## src/rtl/psum_pkg.sv

```systemverilog
// Shared types and helpers for the partial-sum line buffer.
package psum_pkg;

    localparam int unsigned PSUM_BIN_LEN       = 16;
    localparam int unsigned PSUM_KERNEL_HEIGHT = 3;

    // One partial sum and one channel's vector of kernel-row slots.
    typedef logic [PSUM_BIN_LEN-1:0] psum_t;
    typedef psum_t [PSUM_KERNEL_HEIGHT-1:0] psum_slots_t;

    // Width able to hold the values 0..n-1; never narrower than one bit.
    function automatic int unsigned col_w(input int unsigned n);
        return (n <= 1) ? 1 : $clog2(n);
    endfunction

endpackage

```

## src/rtl/psum_channel_mem.sv

```systemverilog
// One channel's (KERNEL_HEIGHT-1) x INPUT_WIDTH partial-sum storage.
// Combinational read, registered write, not reset.
// PRB_ACCUM_EN: when defined, accum_i selects a saturating read-modify-write store.
module psum_channel_mem
    import psum_pkg::*;
#(
    parameter int unsigned BIN_LEN       = PSUM_BIN_LEN,
    parameter int unsigned KERNEL_HEIGHT = PSUM_KERNEL_HEIGHT,
    parameter int unsigned INPUT_WIDTH   = 32,
    parameter int unsigned COL_W         = col_w(INPUT_WIDTH)
) (
    input  logic                                   clk,
    input  logic [COL_W-1:0]                       rd_addr_i,
    output logic [KERNEL_HEIGHT-2:0][BIN_LEN-1:0]  rd_data_c_o,
    input  logic                                   wr_en_i,
    input  logic [COL_W-1:0]                       wr_addr_i,
    input  logic [KERNEL_HEIGHT-2:0][BIN_LEN-1:0]  wr_data_i,
    input  logic                                   accum_i
);

    logic [BIN_LEN-1:0] mem_q [KERNEL_HEIGHT-1][INPUT_WIDTH];
    logic [KERNEL_HEIGHT-2:0][BIN_LEN-1:0] wr_val_c;

    // Asynchronous read of every slot at the fetch column.
    always_comb begin
        rd_data_c_o = '0;
        for (int s = 0; s < int'(KERNEL_HEIGHT) - 1; s++) begin
            rd_data_c_o[s] = mem_q[s][rd_addr_i];
        end
    end

`ifdef PRB_ACCUM_EN
    logic [KERNEL_HEIGHT-2:0][BIN_LEN:0] sum_c;

    // Store value: overwrite, or unsigned add saturating at all-ones.
    always_comb begin
        sum_c    = '0;
        wr_val_c = wr_data_i;
        for (int s = 0; s < int'(KERNEL_HEIGHT) - 1; s++) begin
            sum_c[s] = {1'b0, mem_q[s][wr_addr_i]} + {1'b0, wr_data_i[s]};
            if (accum_i) begin
                wr_val_c[s] = sum_c[s][BIN_LEN] ? '1 : sum_c[s][BIN_LEN-1:0];
            end
        end
    end
`else
    logic unused_accum;

    // Store value is always a plain overwrite.
    always_comb begin
        wr_val_c     = wr_data_i;
        unused_accum = accum_i;
    end
`endif

    // Write port; storage is deliberately left unreset.
    always_ff @(posedge clk) begin
        if (wr_en_i) begin
            for (int s = 0; s < int'(KERNEL_HEIGHT) - 1; s++) begin
                mem_q[s][wr_addr_i] <= wr_val_c[s];
            end
        end
    end

endmodule

```

## src/rtl/psum_line_buffer.sv

```systemverilog
// Multi-channel partial-sum line buffer with internal column/row tracking,
// row gating of unfilled rows and a one-deep valid/ready output register.
// PRB_ACCUM_EN: when defined, accum_i = 1 makes stores saturating accumulates.
module psum_line_buffer
    import psum_pkg::*;
#(
    parameter  int unsigned BIN_LEN       = PSUM_BIN_LEN,
    parameter  int unsigned KERNEL_HEIGHT = PSUM_KERNEL_HEIGHT,
    parameter  int unsigned KERNEL_WIDTH  = 3,
    parameter  int unsigned INPUT_WIDTH   = 32,
    parameter  int unsigned CHANNELS      = 4,
    localparam int unsigned COL_W         = col_w(INPUT_WIDTH)
) (
    input  logic                                                 clk,
    input  logic                                                 rst_n,
    input  logic                                                 in_valid_i,
    output logic                                                 in_ready_o,
    input  logic                                                 frame_start_i,
    input  logic                                                 row_start_i,
    input  logic                                                 accum_i,
    input  logic [CHANNELS-1:0][KERNEL_HEIGHT-1:0][BIN_LEN-1:0]  store_vals_i,
    output logic                                                 out_valid_o,
    input  logic                                                 out_ready_i,
    output logic [CHANNELS-1:0][KERNEL_HEIGHT-1:0][BIN_LEN-1:0]  fetch_vals_o,
    output logic [COL_W-1:0]                                     out_col_o,
    output logic                                                 out_last_o
);

    localparam int unsigned      ROW_W    = col_w(KERNEL_HEIGHT);
    localparam logic [ROW_W-1:0] ROW_MAX  = ROW_W'(KERNEL_HEIGHT - 1);
    localparam logic [COL_W-1:0] COL_LAST = COL_W'(INPUT_WIDTH - 1);
    localparam logic [COL_W-1:0] WR_OFS   = COL_W'(KERNEL_WIDTH - 1);

    typedef logic [CHANNELS-1:0][KERNEL_HEIGHT-1:0][BIN_LEN-1:0] fetch_t;

    logic [COL_W-1:0] col_q,       col_d;
    logic [ROW_W-1:0] rows_q,      rows_d;
    logic             out_valid_q, out_valid_d;
    fetch_t           fetch_q,     fetch_d;
    logic [COL_W-1:0] out_col_q,   out_col_d;
    logic             out_last_q,  out_last_d;

    logic             accept_c;
    logic [COL_W-1:0] ec_c;
    logic [ROW_W-1:0] rows_eff_c;
    logic [ROW_W-1:0] rows_next_c;
    logic             wr_en_c;
    logic [COL_W-1:0] wr_addr_c;
    fetch_t           fetch_c;

    logic [CHANNELS-1:0][KERNEL_HEIGHT-2:0][BIN_LEN-1:0] rd_data_c;
    logic [CHANNELS-1:0][BIN_LEN-1:0]                    unused_top_slot;

    assign in_ready_o = !out_valid_q || out_ready_i;
    assign accept_c   = in_valid_i && in_ready_o;

    // Effective column/row for this beat, honouring frame and early row starts.
    always_comb begin
        ec_c       = (frame_start_i || row_start_i) ? '0 : col_q;
        rows_eff_c = rows_q;
        if (frame_start_i) begin
            rows_eff_c = '0;
        end else if (row_start_i && (col_q != '0)) begin
            rows_eff_c = (rows_q < ROW_MAX) ? rows_q + ROW_W'(1) : ROW_MAX;
        end
        rows_next_c = (rows_eff_c < ROW_MAX) ? rows_eff_c + ROW_W'(1) : ROW_MAX;
        wr_en_c     = accept_c && (ec_c >= WR_OFS);
        wr_addr_c   = ec_c - WR_OFS;
    end

    // Per-channel storage; the top kernel-row slot is never stored.
    for (genvar c = 0; c < int'(CHANNELS); c++) begin : g_chan
        psum_channel_mem #(
            .BIN_LEN       (BIN_LEN),
            .KERNEL_HEIGHT (KERNEL_HEIGHT),
            .INPUT_WIDTH   (INPUT_WIDTH),
            .COL_W         (COL_W)
        ) u_mem (
            .clk         (clk),
            .rd_addr_i   (ec_c),
            .rd_data_c_o (rd_data_c[c]),
            .wr_en_i     (wr_en_c),
            .wr_addr_i   (wr_addr_c),
            .wr_data_i   (store_vals_i[c][KERNEL_HEIGHT-2:0]),
            .accum_i     (accum_i)
        );
        assign unused_top_slot[c] = store_vals_i[c][KERNEL_HEIGHT-1];
    end

    // Slot 0 is always zero; slot i shows row i-1 only once that row is filled.
    always_comb begin
        fetch_c = '0;
        for (int c = 0; c < int'(CHANNELS); c++) begin
            for (int s = 1; s < int'(KERNEL_HEIGHT); s++) begin
                if (rows_eff_c >= ROW_W'(s)) begin
                    fetch_c[c][s] = rd_data_c[c][s-1];
                end
            end
        end
    end

    // Next state: counters advance and the output register loads on accept.
    always_comb begin
        col_d       = col_q;
        rows_d      = rows_q;
        out_valid_d = out_valid_q;
        fetch_d     = fetch_q;
        out_col_d   = out_col_q;
        out_last_d  = out_last_q;
        if (accept_c) begin
            out_valid_d = 1'b1;
            fetch_d     = fetch_c;
            out_col_d   = ec_c;
            out_last_d  = (ec_c == COL_LAST);
            if (ec_c == COL_LAST) begin
                col_d  = '0;
                rows_d = rows_next_c;
            end else begin
                col_d  = ec_c + COL_W'(1);
                rows_d = rows_eff_c;
            end
        end else if (out_ready_i) begin
            out_valid_d = 1'b0;
        end
    end

    // State and output registers.
    always_ff @(posedge clk or negedge rst_n) begin
        if (!rst_n) begin
            col_q       <= '0;
            rows_q      <= '0;
            out_valid_q <= 1'b0;
            fetch_q     <= '0;
            out_col_q   <= '0;
            out_last_q  <= 1'b0;
        end else begin
            col_q       <= col_d;
            rows_q      <= rows_d;
            out_valid_q <= out_valid_d;
            fetch_q     <= fetch_d;
            out_col_q   <= out_col_d;
            out_last_q  <= out_last_d;
        end
    end

    assign out_valid_o  = out_valid_q;
    assign fetch_vals_o = fetch_q;
    assign out_col_o    = out_col_q;
    assign out_last_o   = out_last_q;

endmodule

```

## config.mk

```make
export PLATFORM = ihp-sg13g2
export DESIGN_NAME = psum_line_buffer
export DESIGN_NICKNAME = d
export VERILOG_FILES = /design/src/rtl/psum_pkg.sv /design/src/rtl/psum_channel_mem.sv /design/src/rtl/psum_line_buffer.sv
export SDC_FILE = /design/constraint.sdc
export NUM_CORES = 2
export LEC_CHECK = 0
export BUFFER_PORTS_ARGS = -buffer_cell sg13g2_buf_2
export CORE_UTILIZATION = 40
export CTS_CLUSTER_DIAMETER = 50
export DETAILED_ROUTE_END_ITERATION = 8
export PLACE_DENSITY = 0.63
export SETUP_SLACK_MARGIN = 0.4
export SLEW_MARGIN = 20
export SYNTH_ARGS = -nofsm -noshare
export SYNTH_HDL_FRONTEND = slang
export SYNTH_SLANG_ARGS = --single-unit
```

## constraint.sdc

```tcl
create_clock -name clk -period 1.7 [get_ports clk]
set_input_delay 0.17 -clock clk [delete_from_list [all_inputs] [get_ports clk]]
set_output_delay 0.17 -clock clk [all_outputs]
set_load 0.005 [all_outputs]
```

=== After elaboration in Yosys (flattened, before gate mapping) ===
Memory sizes are Yosys's and may differ from the RTL's.
Index checks and enable logic that the tools add are counted.
Widths: inputs -> output; s select.

* Bits in writable memories: 4096
* Output and inout bits: 200
* Word-level logic and storage cells: 86
* Memories kept: 4
* Bits in registers: 142
* Bits of input ports: 199

{| class="wikitable"
|+ Memories
! memory !! words !! width !! rd ports !! clocked after Yosys merged registers in !! wr ports !! RTL line !! RTL
|-
| g_chan[0].u_mem.mem_q || 2 || 512 || 2 || 0 || 2 || psum_channel_mem.sv:21 || <nowiki>logic [BIN_LEN-1:0] mem_q [KERNEL_HEIGHT-1][INPUT_WIDTH];</nowiki>
|-
| g_chan[1].u_mem.mem_q || 2 || 512 || 2 || 0 || 2 || psum_channel_mem.sv:21 ||
|-
| g_chan[2].u_mem.mem_q || 2 || 512 || 2 || 0 || 2 || psum_channel_mem.sv:21 ||
|-
| g_chan[3].u_mem.mem_q || 2 || 512 || 2 || 0 || 2 || psum_channel_mem.sv:21 ||
|}

* Reduce and logical (&&, ||, !) cells: 9
* Bitwise operators: 2
* Equal/unequal tests: 1
* Muxes and demuxes: 45
* Magnitude comparators: 8
* $add $sub $neg: 4

{| class="wikitable"
|+ Operator list
! operator !! number
|-
| $bmux 16 s5 || 8
|-
| $mux 512 || 1
|-
| $mux 16 || 25
|-
| $demux 16 s5 || 1
|-
| $ge 6x6->1 const B || 2
|-
| $not 5->6 || 2
|-
| $mux 2 || 5
|-
| $mux 5 || 2
|-
| $lt 6x1->1 const B || 1
|-
| $add 5x1->5 const B || 1
|-
| $eq 5x5->1 const B || 1
|-
| $ge 5x2->1 const B || 1
|-
| $reduce_bool 5->1 || 1
|-
| $sub 5x2->5 const B || 1
|-
| $add 2x1->2 const B || 2
|-
| $logic_and 1x1->1 || 4
|-
| $lt 2x2->1 const B || 2
|-
| $mux 1 || 3
|-
| $ge 2x1->1 const B || 1
|-
| $ge 2x2->1 const B || 1
|-
| $logic_or 1x1->1 || 2
|-
| $reduce_bool 2->1 || 1
|-
| $logic_not 1->1 || 1
|}

=== Longest topological paths before layout ===
* Word-level depth: 9
* Depth in mapped cells: 14
* Gate-level depth less buffers: 7

=== By module ===
A second synthesis with hierarchy kept.

* Cell total of the unflattened synthesis: 13146
* Area total of the unflattened synthesis: 376672.6 um^2

{| class="wikitable"
|+ Modules (own cells, without submodules)
! module !! seq. area each (um^2) !! area an instance (um^2) !! instances !! cells an instance
|-
| psum_channel_mem || 50164.5 || 91320.0 || 4 || 3144
|-
| psum_line_buffer || 6956.4 || 11392.6 || 1 || 570
|}

=== Worst setup path after synthesis ===
Ideal clock, no wire load.

* Path type: input port to flip-flop
* Start point: input port frame_start_i
* End point: memory g_chan[0].u_mem.mem_q[0][80] in the netlist's numbering
* Buffers on the path: 8
* Cell stages on the path: 13
* Data required time: 1.578 ns
* Setup time: 0.122 ns
* Data arrival time: 1.291 ns
* Path slack: 0.287 ns
* Cell sequence: buf_16 -> nor2_2 -> buf_8 -> buf_16 -> and2_1 -> buf_4 -> nand3_1 -> buf_4 -> nor2_1 -> buf_4 -> buf_8 -> buf_8 -> mux2_1

{| class="wikitable"
|+ RTL lines
! what !! RTL line !! RTL
|-
| start, declared || psum_line_buffer.sv:18 || <nowiki>input logic frame_start_i,</nowiki>
|-
| end, declared || psum_channel_mem.sv:21 ||
|}

=== Worst setup path after layout ===
* Start point: register col_q[1]
* End point: register fetch_q (netlist bit fetch_vals_o[31])

* Cells in the longest elaborated chain, start to end: 6
* Elaborated cells between the ends (all ways): 11
* Those cells by class: order compare (1); mux (7); bitwise (1); reduce/logical (2)

{| class="wikitable"
|+ Ends and longest elaborated chain
! what !! RTL line !! RTL
|-
| start, declared || psum_line_buffer.sv:36 || <nowiki>logic [COL_W-1:0] col_q, col_d;</nowiki>
|-
| start signal, assigned || psum_line_buffer.sv:137 || <nowiki>col_q <= col_d;</nowiki>
|-
| $mux 5 or $reduce_bool 5->1 (tied branches) || psum_line_buffer.sv:59, psum_line_buffer.sv:63 ||
|-
| $not 5->6 (implied by the code) or $logic_and 1x1->1 (tied branches) || psum_channel_mem.sv:28, psum_line_buffer.sv:63 ||
|-
| $bmux 16 s5 or $mux 2 (tied branches) || psum_channel_mem.sv:28, psum_line_buffer.sv:63 ||
|-
| $mux 16 (implied by the code) or $mux 2 (tied branches) || psum_channel_mem.sv:28, psum_line_buffer.sv:61 ||
|-
| $mux 16 (implied by the code) or $ge 2x1->1 (tied branches) || psum_channel_mem.sv:28, psum_line_buffer.sv:95 ||
|-
| $mux 16 * || psum_line_buffer.sv:95 || <nowiki>if (rows_eff_c >= ROW_W'(s)) begin</nowiki>
|-
| end signal, assigned || psum_line_buffer.sv:140 || <nowiki>fetch_q <= fetch_d;</nowiki>
|-
| end, declared || psum_line_buffer.sv:39 || <nowiki>fetch_t fetch_q, fetch_d;</nowiki>
|}

Mark *: on every way between the ends. The rest lies on a longest branch, timed or not. The select of a mux whose other input is x is not followed.
A chain may end at the register's enable or synchronous reset.

==> results.toml <==
[logic_synthesis]
synthTopCellsByArea = "dfrbpq_1 (57%), mux2_1 (23%), a221oi_1 (4.1%), buf_8 (3.2%), buf_4 (1.6%)"
yosysSeqAreaShare = 0.572
ys_seq_elements = 3982
yosysTopAreaCell = "dfrbpq_1"
yosysTopAreaCellShare = 0.572
ys.flop_type = "dfrbpq_1"
synth_area_um2 = 341000
yosys-top-cells-count = "mux2_1 (4391), dfrbpq_1 (3982), a221oi_1 (956)"
ys.warnings.count = 11
yosysMostFrequentCell = "mux2_1"
ys_types = 39
syn_inst = 14158
synth.avg_cell_area_um2 = 24.1

[timing]
rsz0062_at_grt = "true"
drv_fanout = 4
finalMaxSlewViolations = 0
fmax_mhz = 531
whs_ns = 0.175
fin_ws_ns = -0.184
fin_crit_ns = 1.88
finalHoldViolations = 0
relSlewSlack = 0.832
finClkSkew_ns = 0.0195
finalSetupViolations = 1156
period_share = 1.11
setup_tns_ns = -38.04
worst_pin_slew_ns = 0.422

[global_route]
grt_pass1_vias = 139074
grt_start_max_net_pins = 17
antenna_found_initial = 37
overflow = 0
grt_usage = 0.126
grt_pass1_wl_mm = 1280

[drt]
vias = 133699
wl_metal3_mm = 443
drt_pass1_iterations = 7
wire_per_inst_um = 43.5
drc_errors = 0
top_layer = "Metal5"
wl_metal2_mm = 449
wirelength_mm = 928
ant_nets = 0
drt_first_iter_violations = 8407
dr_wl_metal4_mm = 34.6
via_per_inst = 6.27

[finish]
utilization = 0.533
syn_to_final_growth_pct = 32.8
layout.nets = 21136
seq_area_um2 = 195000
fin_cells = 21330
layout-drive-gt1-share = 0.168
final.fill_count = 43023
multi_input_area_um2 = 122000

[cts]
root_buffer = "buf_16"
clk-insertion-delay-late_ns = 0.58
clkTransAtPathRegs_ns = 0.02
cts_tree = "done"
cts_buffers = 797
cts.path.max_buffers = 5
cts_htree_levels = 7
cts.sinks = 3982

[floorplan]
dieArea_um2 = 919000
start_util = 0.401
die_h_um = 959
num_io_pins = 399
nWellTaps = 0
die_w_um = 959
core_um2 = 851000
num_rows = 244

[critical_path]
crit_family = "compound AO/OA/AOI/OAI gates"
cp-end-kind = "flop"
path_cells = "buf_8 > nor2b_2 > buf_8 > and2_2 > buf_8 > buf_8 > buf_16 > a22oi_1 > a221oi_1 > a21oi_2 > a221oi_1 > buf_2 > a21o_1"
worst_ep_required_time_ns = 2.15
slowest_delay_ns = 0.26
setup.worst_path.class = "flop to flop"
crit_top_cell = "buf_8"
crit_fanout = 8
cp_num_buf_inv = 6
start_kind = "flop"
arrival_ns = 2.34
crit_slowest_cell = "a221oi_1"

[power_and_ir_drop]
clkPwrFrac = 0.437
switchingPower_mw = 42.9
seqPwrFrac = 0.511
power_density_nw_per_um2 = 563
internal_power_mw = 212
power.leakage_nw = 29100
p_sw_frac = 0.168
p_total_mw = 255
combPwrFrac = 0.052
vdd.ir_drop.worst_uv = 53200

[placement]
io_buffers = 269
dp_cells = 19725
gp_congestion = 0.519
dpl.hpwl_mm = 703

[outcome]
violations = "max-fanout violations, negative setup slack"
status = "finished, violations left"

[worst_hold_path]
hold_class = "primary input to flop"

[run]
maxCapViolCount = 0
cell families after synthesis:
| kind of cell | synth area share |
|---|---|
| other cells | 0.0000425 |
| xor+xnor | 0.0000851 |
| mux | 0.234 |
| buf+inv | 0.0726 |
| flops | 0.572 |
| simple gates | 0.0311 |
| compound gates | 0.0909 |
area by class of cell:
cell class / count / share of cell area
Sequential cell: 3982 / 0.430
Multi-Input combinational cell: 8361 / 0.269
Timing Repair Buffer: 3881 / 0.145
Clock buffer: 925 / 0.0891
Tie cell: 3904 / 0.0625
Clock inverter: 258 / 0.00394
Inverter: 10 / 0.000124
Antenna cell: 9 / 0.000108
placed cells by master, fill, tap and decap left out, drive strengths merged:
cell,count
or2,10
buf,4637
mux2,4391
a221oi,956
xor2,1
a21o,131
nor3,71
or3,2
dlygate4sd3,169
and3,22
a21oi,599
nor2b,13
nor4,2
o21ai,498
and4,8
mux4,2
nand3,127
nand3b,6
inv,268
nand2,495
xnor2,1
a22oi,510
dfrbpq,3982
nand2b,188
and2,170
nor2,155
or4,2
nand4,1
antennanp,9
tielo,64
tiehi,3840
per-layer routing:
layer,track usage,vias to the layer above
Metal1,-,65381
Metal2,0.281,64457
Metal3,0.220,3740
Metal4,0.00586,121
Metal5,0.000356,-
final timing paths:
kind,from,to,slack (ns),cells past startpoint
worst min-delay path,in_valid_i,fetch_vals_o[29],0.17,6
worst min register to register,fetch_vals_o[72],fetch_vals_o[72],0.28,2
worst max register to register,col_q[1],fetch_vals_o[31],-0.18,13
max in group asynchronous,rst_n,fetch_vals_o[84],0.77,5
min in group asynchronous,rst_n,fetch_vals_o[177],0.37,2
worst max-delay path,col_q[1],fetch_vals_o[31],-0.18,13
power groups by stage:
stage	Clock (mW)	Sequential, mW	Combinational (mW)
after global placement	0	131	11.3
after CTS	111	130	12.2
after floorplan	0	131	6.40
final	111	130	13.4
after detailed placement	0	131	11.4
after global routing	115	130	14.2
flip-flops by register name (all words and copies together) (netlist names):
name and count:
out_last_o 1, g_chan.u_mem.mem_q 3840, col_q 5, out_valid_o 1, out_col_o 5, fetch_vals_o 128, rows_q 2
repair_timing:
item                       4_1_cts  5_1_grt
hold buffers                   162        7
resized for setup              311      410
hold endpoints to repair      3380       22
cloned                           0        0
setup buffers                   79      165
setup endpoints to repair     4102     4106
pin swaps                      132      295
worst reg2reg max path: cells and delay by family, from the launching register on:
| kind | cells | stage delay, ns |
|---|---|---|
| buffers and inverters | 6 | 0.63 |
| and+or+nand+nor | 2 | 0.26 |
| AOI/OAI and AO/OA | 5 | 0.67 |
| DFF | 1 | 0.21 |
through the flow:
step	worst slack, ns	instance area, um2
after floorplan	0.316	377000
after global placement	-0.608	398000
after detailed placement	-0.895	398000
after CTS	-0.147	447000
after global routing	-0.337	453000
final	-0.184	453000
Note: power is estimated with default switching activity, not from simulation.
